$ cat src/rtl/float_multiply.sv
// ---------------------------------------------------------------------------
// float_multiply
//    Pipelined IEEE-754 binary32 multiplier, round to nearest / ties to even.
//    Subnormal inputs are treated as signed zero and results too small to be
//    normal are flushed to signed zero. Any NaN input, or zero times infinity,
//    yields the canonical quiet NaN 0x7FC00000. No exception flags are raised.
//
//    Timing: operands sampled at edge N are visible on OUT after edge N+2.
//    A new operand pair is accepted on every edge.
//
// Ports
//    clk   : rising-edge clock for all state
//    reset : synchronous, active-low; clears every pipeline register
//    IN1   : operand A (binary32)
//    IN2   : operand B (binary32)
//    OUT   : registered product A*B (binary32)
// ---------------------------------------------------------------------------
module float_multiply (
   input  logic        clk,
   input  logic        reset,
   input  logic [31:0] IN1,
   input  logic [31:0] IN2,
   output logic [31:0] OUT
);

   // ------------------------------------------------------------------
   // Operand unpacking and classification
   // ------------------------------------------------------------------
   logic [7:0]  exp_a, exp_b;
   logic [22:0] frac_a, frac_b;
   logic        sign_in;
   logic        zero_a, zero_b, inf_a, inf_b, nan_a, nan_b;

   assign exp_a   = IN1[30:23];
   assign exp_b   = IN2[30:23];
   assign frac_a  = IN1[22:0];
   assign frac_b  = IN2[22:0];
   assign sign_in = IN1[31] ^ IN2[31];

   // An exponent of zero covers both true zero and subnormals, which are
   // flushed to zero before they ever reach the multiplier.
   assign zero_a = (exp_a == 8'h00);
   assign zero_b = (exp_b == 8'h00);
   assign inf_a  = (exp_a == 8'hFF) && (frac_a == 23'd0);
   assign inf_b  = (exp_b == 8'hFF) && (frac_b == 23'd0);
   assign nan_a  = (exp_a == 8'hFF) && (frac_a != 23'd0);
   assign nan_b  = (exp_b == 8'hFF) && (frac_b != 23'd0);

   // Special-case results are fully decided here and simply carried down
   // the pipeline, bypassing the arithmetic path.
   logic        special_in;
   logic [31:0] special_val_in;

   always_comb begin
      special_in     = 1'b1;
      special_val_in = 32'h0000_0000;
      if (nan_a || nan_b || (inf_a && zero_b) || (zero_a && inf_b)) begin
         special_val_in = 32'h7FC0_0000;
      end else if (inf_a || inf_b) begin
         special_val_in = {sign_in, 8'hFF, 23'd0};
      end else if (zero_a || zero_b) begin
         special_val_in = {sign_in, 31'd0};
      end else begin
         special_in = 1'b0;
      end
   end

   // Full 24x24 significand product and unbiased-then-rebiased exponent sum.
   // Ten signed bits hold every intermediate exponent, including negatives
   // from underflow and the +2 worst case from normalize plus round carry.
   logic [47:0]       prod_in;
   logic signed [9:0] exp_sum_in;

   assign prod_in    = {24'd0, 1'b1, frac_a} * {24'd0, 1'b1, frac_b};
   assign exp_sum_in = $signed({2'b00, exp_a}) + $signed({2'b00, exp_b}) - 10'sd127;

   // ------------------------------------------------------------------
   // Stage 1 registers: raw product and exponent sum
   // ------------------------------------------------------------------
   logic              s1_sign;
   logic signed [9:0] s1_exp;
   logic [47:0]       s1_prod;
   logic              s1_special;
   logic [31:0]       s1_special_val;

   always_ff @(posedge clk) begin
      if (!reset) begin
         s1_sign        <= 1'b0;
         s1_exp         <= 10'sd0;
         s1_prod        <= 48'd0;
         s1_special     <= 1'b0;
         s1_special_val <= 32'h0000_0000;
      end else begin
         s1_sign        <= sign_in;
         s1_exp         <= exp_sum_in;
         s1_prod        <= prod_in;
         s1_special     <= special_in;
         s1_special_val <= special_val_in;
      end
   end

   // ------------------------------------------------------------------
   // Normalization and rounding
   // ------------------------------------------------------------------
   // The product of two values in [1,2) lies in [1,4); a set top bit means
   // the value is in [2,4) and the binary point moves one place left.
   logic [23:0]       mant_norm;
   logic              guard, round_bit, sticky;
   logic signed [9:0] exp_norm;

   always_comb begin
      if (s1_prod[47]) begin
         mant_norm = s1_prod[47:24];
         guard     = s1_prod[23];
         round_bit = s1_prod[22];
         sticky    = |s1_prod[21:0];
         exp_norm  = s1_exp + 10'sd1;
      end else begin
         mant_norm = s1_prod[46:23];
         guard     = s1_prod[22];
         round_bit = s1_prod[21];
         sticky    = |s1_prod[20:0];
         exp_norm  = s1_exp;
      end
   end

   // Ties (guard set, nothing below it) round up only when the kept LSB is
   // odd. A carry out of the 24-bit significand leaves the fraction bits all
   // zero, so only the exponent needs bumping on renormalization.
   logic              round_up;
   logic [24:0]       mant_rounded;
   logic signed [9:0] exp_rounded;
   logic [22:0]       frac_rounded;
   logic              unused_hidden;

   assign round_up      = guard & (round_bit | sticky | mant_norm[0]);
   assign mant_rounded  = {1'b0, mant_norm} + {24'd0, round_up};
   assign exp_rounded   = mant_rounded[24] ? (exp_norm + 10'sd1) : exp_norm;
   assign frac_rounded  = mant_rounded[22:0];
   assign unused_hidden = mant_rounded[23];

   // ------------------------------------------------------------------
   // Stage 2 registers: rounded significand and exponent
   // ------------------------------------------------------------------
   logic              s2_sign;
   logic signed [9:0] s2_exp;
   logic [22:0]       s2_frac;
   logic              s2_special;
   logic [31:0]       s2_special_val;

   always_ff @(posedge clk) begin
      if (!reset) begin
         s2_sign        <= 1'b0;
         s2_exp         <= 10'sd0;
         s2_frac        <= 23'd0;
         s2_special     <= 1'b0;
         s2_special_val <= 32'h0000_0000;
      end else begin
         s2_sign        <= s1_sign;
         s2_exp         <= exp_rounded;
         s2_frac        <= frac_rounded;
         s2_special     <= s1_special;
         s2_special_val <= s1_special_val;
      end
   end

   // ------------------------------------------------------------------
   // Output register: range check and packing
   // ------------------------------------------------------------------
   // Exponents at or below zero would need a subnormal encoding, which is
   // not produced; they collapse to signed zero. Anything at 255 or above
   // saturates to signed infinity.
   always_ff @(posedge clk) begin
      if (!reset) begin
         OUT <= 32'h0000_0000;
      end else if (s2_special) begin
         OUT <= s2_special_val;
      end else if (s2_exp <= 10'sd0) begin
         OUT <= {s2_sign, 31'd0};
      end else if (s2_exp >= 10'sd255) begin
         OUT <= {s2_sign, 8'hFF, 23'd0};
      end else begin
         OUT <= {s2_sign, s2_exp[7:0], s2_frac};
      end
   end

endmodule

$ cat config.mk
export PLATFORM = asap7
export DESIGN_NAME = float_multiply
export DESIGN_NICKNAME = d
export VERILOG_FILES = /design/src/rtl/float_multiply.sv
export SDC_FILE = /design/constraint.sdc
export NUM_CORES = 2
export LEC_CHECK = 0
export ABC_AREA = 1
export BUFFER_PORTS_ARGS = -buffer_cell BUFx2_ASAP7_75t_R
export CAP_MARGIN = 10
export CORE_ASPECT_RATIO = 2
export CORE_MARGIN = 0.5
export CORE_UTILIZATION = 45
export CORNER = TC
export DETAILED_ROUTE_END_ITERATION = 7
export PLACE_DENSITY_LB_ADDON = 0.15
export SLEW_MARGIN = 20
export SYNTH_ARGS = -nofsm -noshare
export SYNTH_HDL_FRONTEND = slang
export SYNTH_SLANG_ARGS = --single-unit
$ cat constraint.sdc
# times in ps, capacitances in fF
create_clock -name clk -period 1238 [get_ports clk]
set_clock_uncertainty 15 [all_clocks]
set_input_delay 61.9 -clock clk [delete_from_list [all_inputs] [get_ports clk]]
set_output_delay 61.9 -clock clk [all_outputs]
set_load 2 [all_outputs]
# [Yosys cells after proc, flatten, opt, wreduce, memory -nomap -nowiden]
# Index checks and enable logic that the tools add are counted.
[word_totals] regBits=191 latchBits=0 mem_bits_rw=0 mem_bits_ro=0 out_inout_bits=32 word_cells=64 mem_count=0
[op_classes] addsub=5 mul=1 n_div=0 magnitude_cmp=2 n_eq_ne=2 shifts=0 muxes=15 bitwise=5 n_reduce_logical=21
[ops] cell="$mux W32" count=3
[ops] cell="$mux W31" count=3
[ops] cell="$mul A24 B24 Y48" count=1
[ops] cell="$logic_not A23 Y1" count=2
[ops] cell="$reduce_bool A23 Y1" count=2
[ops] cell="$add A24 B1 Y25" count=1
[ops] cell="$mux W24" count=1
[ops] cell="$reduce_or A22 Y1" count=1
[ops] cell="$reduce_or A21 Y1" count=1
[ops] cell="$add A10 B2 Y10 const B" count=2
[ops] cell="$mux W10" count=2
[ops] cell="$eq A8 B8 Y1 const B" count=2
[ops] cell="$logic_not A8 Y1" count=2
[ops] cell="$ge A10 B9 Y1 const B" count=1
[ops] cell="$le A10 B1 Y1 const B" count=1
[ops] cell="$sub A9 B7 Y10 const B" count=1
[ops] cell="$add A8 B8 Y9" count=1
[ops] cell="$logic_and A1 B1 Y1" count=6
[ops] cell="$mux W1" count=6
[ops] cell="$logic_or A1 B1 Y1" count=5
[ops] cell="$reduce_or A3 Y1" count=1
[ops] cell="$or A1 B1 Y1" count=2
[ops] cell="$reduce_or A2 Y1" count=1
[ops] cell="$and A1 B1 Y1" count=1
[ops] cell="2 further kinds" count=2

# [Longest topological paths before layout]
[depth] depth_word=7 mapped_depth=32

# [Worst setup path before layout]
# Ideal clock, no wire load.
[synth_path] path_kind="input -> register" from="in IN1[22]" to="reg s1_prod[39]" setup_ps=20.5 arrival_ps=868.3 required_time_ps=1202.5 setup_slack_ps=334.2 stages=24 path_buffers=3 cell_sequence="BUFx6f > BUFx2 > BUFx2 > AND2x2 > FAx1 > FAx1 > INVx1 > FAx1 > FAx1 > INVx1 > FAx1 > INVx1 > FAx1 > INVx1 > FAx1 > XOR2x2 > AND2x2 > AO21x1 > AOI21x1 > AOI21x1 > AO21x1 > AO21x1 > AND2x2 > NOR2x1"
[synth_between] elab_chain_len=1
[synth_lines] element="start, declared" line_no="21" rtl="input logic [31:0] IN1,"
[synth_lines] element="$mul A24 B24 Y48" line_no="74" rtl="assign prod_in = {24'd0, 1'b1, frac_a} * {24'd0, 1'b1, frac_b};"
[synth_lines] element="end signal, assigned" line_no="96" rtl="s1_prod <= prod_in;"
[synth_lines] element="end, declared" line_no="82" rtl="logic [47:0] s1_prod;"
# Every way passes these cells.
# A chain may end at the register's enable or synchronous reset.

# [Final worst setup path]
[layout_path] from="in IN2[22]" to="reg s1_prod[46]"
[layout_between] elab_chain_len=1
[layout_lines] element="start, declared" line_no="22" rtl="input logic [31:0] IN2,"
[layout_lines] element="$mul A24 B24 Y48" line_no="74"
# Every way passes these cells.

==> impl_metrics.ini <==
[clocking]
cts_sinks = 133
cts_hold_buf = 4
cts_resized = 0
clk_latency_ps = 81
postCtsSetupBuffers = 0
clockBufferDepth = 2
cts-root-buf = BUFx8
htree_levels = 4
path_clk_slew_ps = 12
cts_tree = done
cts_inserted_buffers = 17

[critical_path]
crit_top_cell = FAx1
endpoint = s1_prod[46]
crit_chain = BUFx2, AND2x2, FAx1, FAx1, FAx1, XOR2x2, INVx1, FAx1, FAx1, INVx1, AND2x2, INVx1, AOI211x1, NAND2x1, NAND2x1, OAI21x1, AOI21x1
path_class = primary input to flip-flop
path_delay_family = adder cells
cp.depth = 17
r2r_setup_slack_ps = 660
cpMaxStageDelayCell = FAx1
critPathBufInv = 4
critPathLaunch = IN2[22]
endpoint_kind = flip-flop
r2r_cells = 15
cp_slowest_stage_delay_ps = 130
timing.rr.start = s1_prod[47]
r2r-end = s2_exp[8]
cp_max_fo = 30
critPathRequiredTime_ps = 1279
cp-start-kind = primary input
arrival_ps = 978

[global_route]
track_usage_pct = 10.1
grt_pass1_wl_um = 11000
grt_pass1_vias = 22300
grt_max_degree = 49
overflow = 0

[die]
die_x_um = 20.6
die-area_um2 = 830
floorplan.initialDensity_pct = 45.3
ios = 98
die_y_um = 40.2
coreArea_um2 = 765
num_rows = 145

[synthesis]
synth_area_leader_cell = FAx1
synth_flop_cell = DFFHQNx1
netlist.area_leader.share_pct = 28.1
syn_nets = 3796
synthesis.area_um2 = 347
async_flop_share_pct = 0
synth_area_leaders = FAx1, AND2x2, INVx1
yosysUniqueCellTypes = 37
yosysSeqAreaShare_pct = 11.2
synthCells = 3253
postSynthAreaPerCell_um2 = 0.107
ys_seq_elements = 133
yosys_warnings = 1

[sta]
min_period_over_period_pct = 75.7
hold_ws_ps = 5.50
setup_slack_ps = 301
fmax_mhz = 1070
slew_headroom_pct = 33.0
finalHoldViolCount = 0
slew_viol_final = 0
worst_pin_slew_ps = 214
setup_viol = 0
rsz0062_at_grt = false
fin_tns_setup_ps = 0
period_minus_slack_ps = 937

[drt]
drc_errors = 0
ant_nets = 0
num_vias = 22300
wl_per_cell_um = 1.84
dr.pass1.iters = 6
dr.first_iter.drc_count = 542
wirelength_um = 6520
viasPerCell = 6.29

[finish]
antenna_cells = 0
area_growth_pct = 3.87
drive_gt1_share_pct = 29.7
final_nets = 3787
finish.instance_area_um2 = 360
layout_common_cells = INVx1, AND2x2, FAx1
final_common_cell = INVx1

[hold_path]
hp-start = IN1[30]
hold_path.class = primary input to flip-flop

[status]
outcome = completed

[placed_design]
io_buffer_count = 97
preCtsSetupSlack_ps = 215
postPlaceCellArea_um2 = 353
hpwl_um = 5380
gp_routability_congestion = 0.569

[flow_run]
drv_cap = 0
[sequential cells by signal (all words and copies together) (netlist names)]
name	count
s1_sign	1
s2_sign	1
s1_special	1
s2_exp	10
OUT	32
s1_special_val	3
s2_special_val	3
s1_exp	10
s1_prod	48
s2_frac	23
s2_special	1
[worst min path at each step]
stage | endpoint | slack, ps | cells after the start
3_3_place_gp | s2_sign | 34 | 1
5_1_grt | s1_exp[8] | 3 | 3
6_report | s1_exp[8] | 5 | 3
2_1_floorplan | s2_sign | 34 | 1
4_1_cts | s1_exp[8] | 0.8 | 3
3_5_place_dp | s2_special | 34 | 1
[stage by stage]
step                util (%)  std cells
floorplan                  -       3253
global placement        46.1       3511
detailed placement      46.1       3511
CTS                     47.0       3546
global route            47.0       3546
finish                  47.0       3546
[layout make-up]
type	count	area [um^2]
Fill cell	4357	405
Multi-Input combinational cell	2036	256
Inverter	950	41.6
Sequential cell	133	38.8
Tap cell	290	8.46
Timing Repair Buffer	106	7.80
Clock buffer	22	6.39
Clock inverter	9	0.773
[cell usage after synthesis (4+ instances only)]
cell / number
INVx1: 947
AND2x2: 577
FAx1: 477
NOR2x1: 171
XOR2x2: 159
NAND2x1: 151
DFFHQNx1: 133
BUFx2: 129
AO21x1: 116
AOI21x1: 85
AND3x1: 60
OA21x2: 52
OAI21x1: 46
NAND3x1: 21
XNOR2x2: 18
OR3x1: 13
AND4x1: 12
NOR3x1: 12
OR2x2: 12
OR4x1: 11
AO32x1: 7
OR5x1: 7
AND5x1: 6
AOI211x1: 4
[layer usage]
layer / track usage [%] / wire, um / vias up
M4: 1.20 / 466 / 44
M1: - / - / 8265
M3: 22.2 / 3520 / 960
M5: 1.28 / 67 / 0
M7: 0 / 0 / -
M2: 24.2 / 2460 / 13000
M6: 0 / 0 / 0
[worst min-delay path, stage by stage]
cell and delay (ps):
BUFx2 21, OAI21x1 10, AND3x1 16
[logic make-up (layout without fill, tap and decap cells)]
group	count (synthesis)	count (layout)	share of synthesized area, %
buf+inv	1084	1087	14.9
simple gates	1056	1056	27.6
fa+ha+maj	480	480	28.2
compound gates	322	322	9.82
xor+xnor	178	178	8.24
flops	133	133	11.2
Power is left out: the tool's default activity adds up to more than one toggle a clock period on the data nets, which glitch-free logic cannot reach.
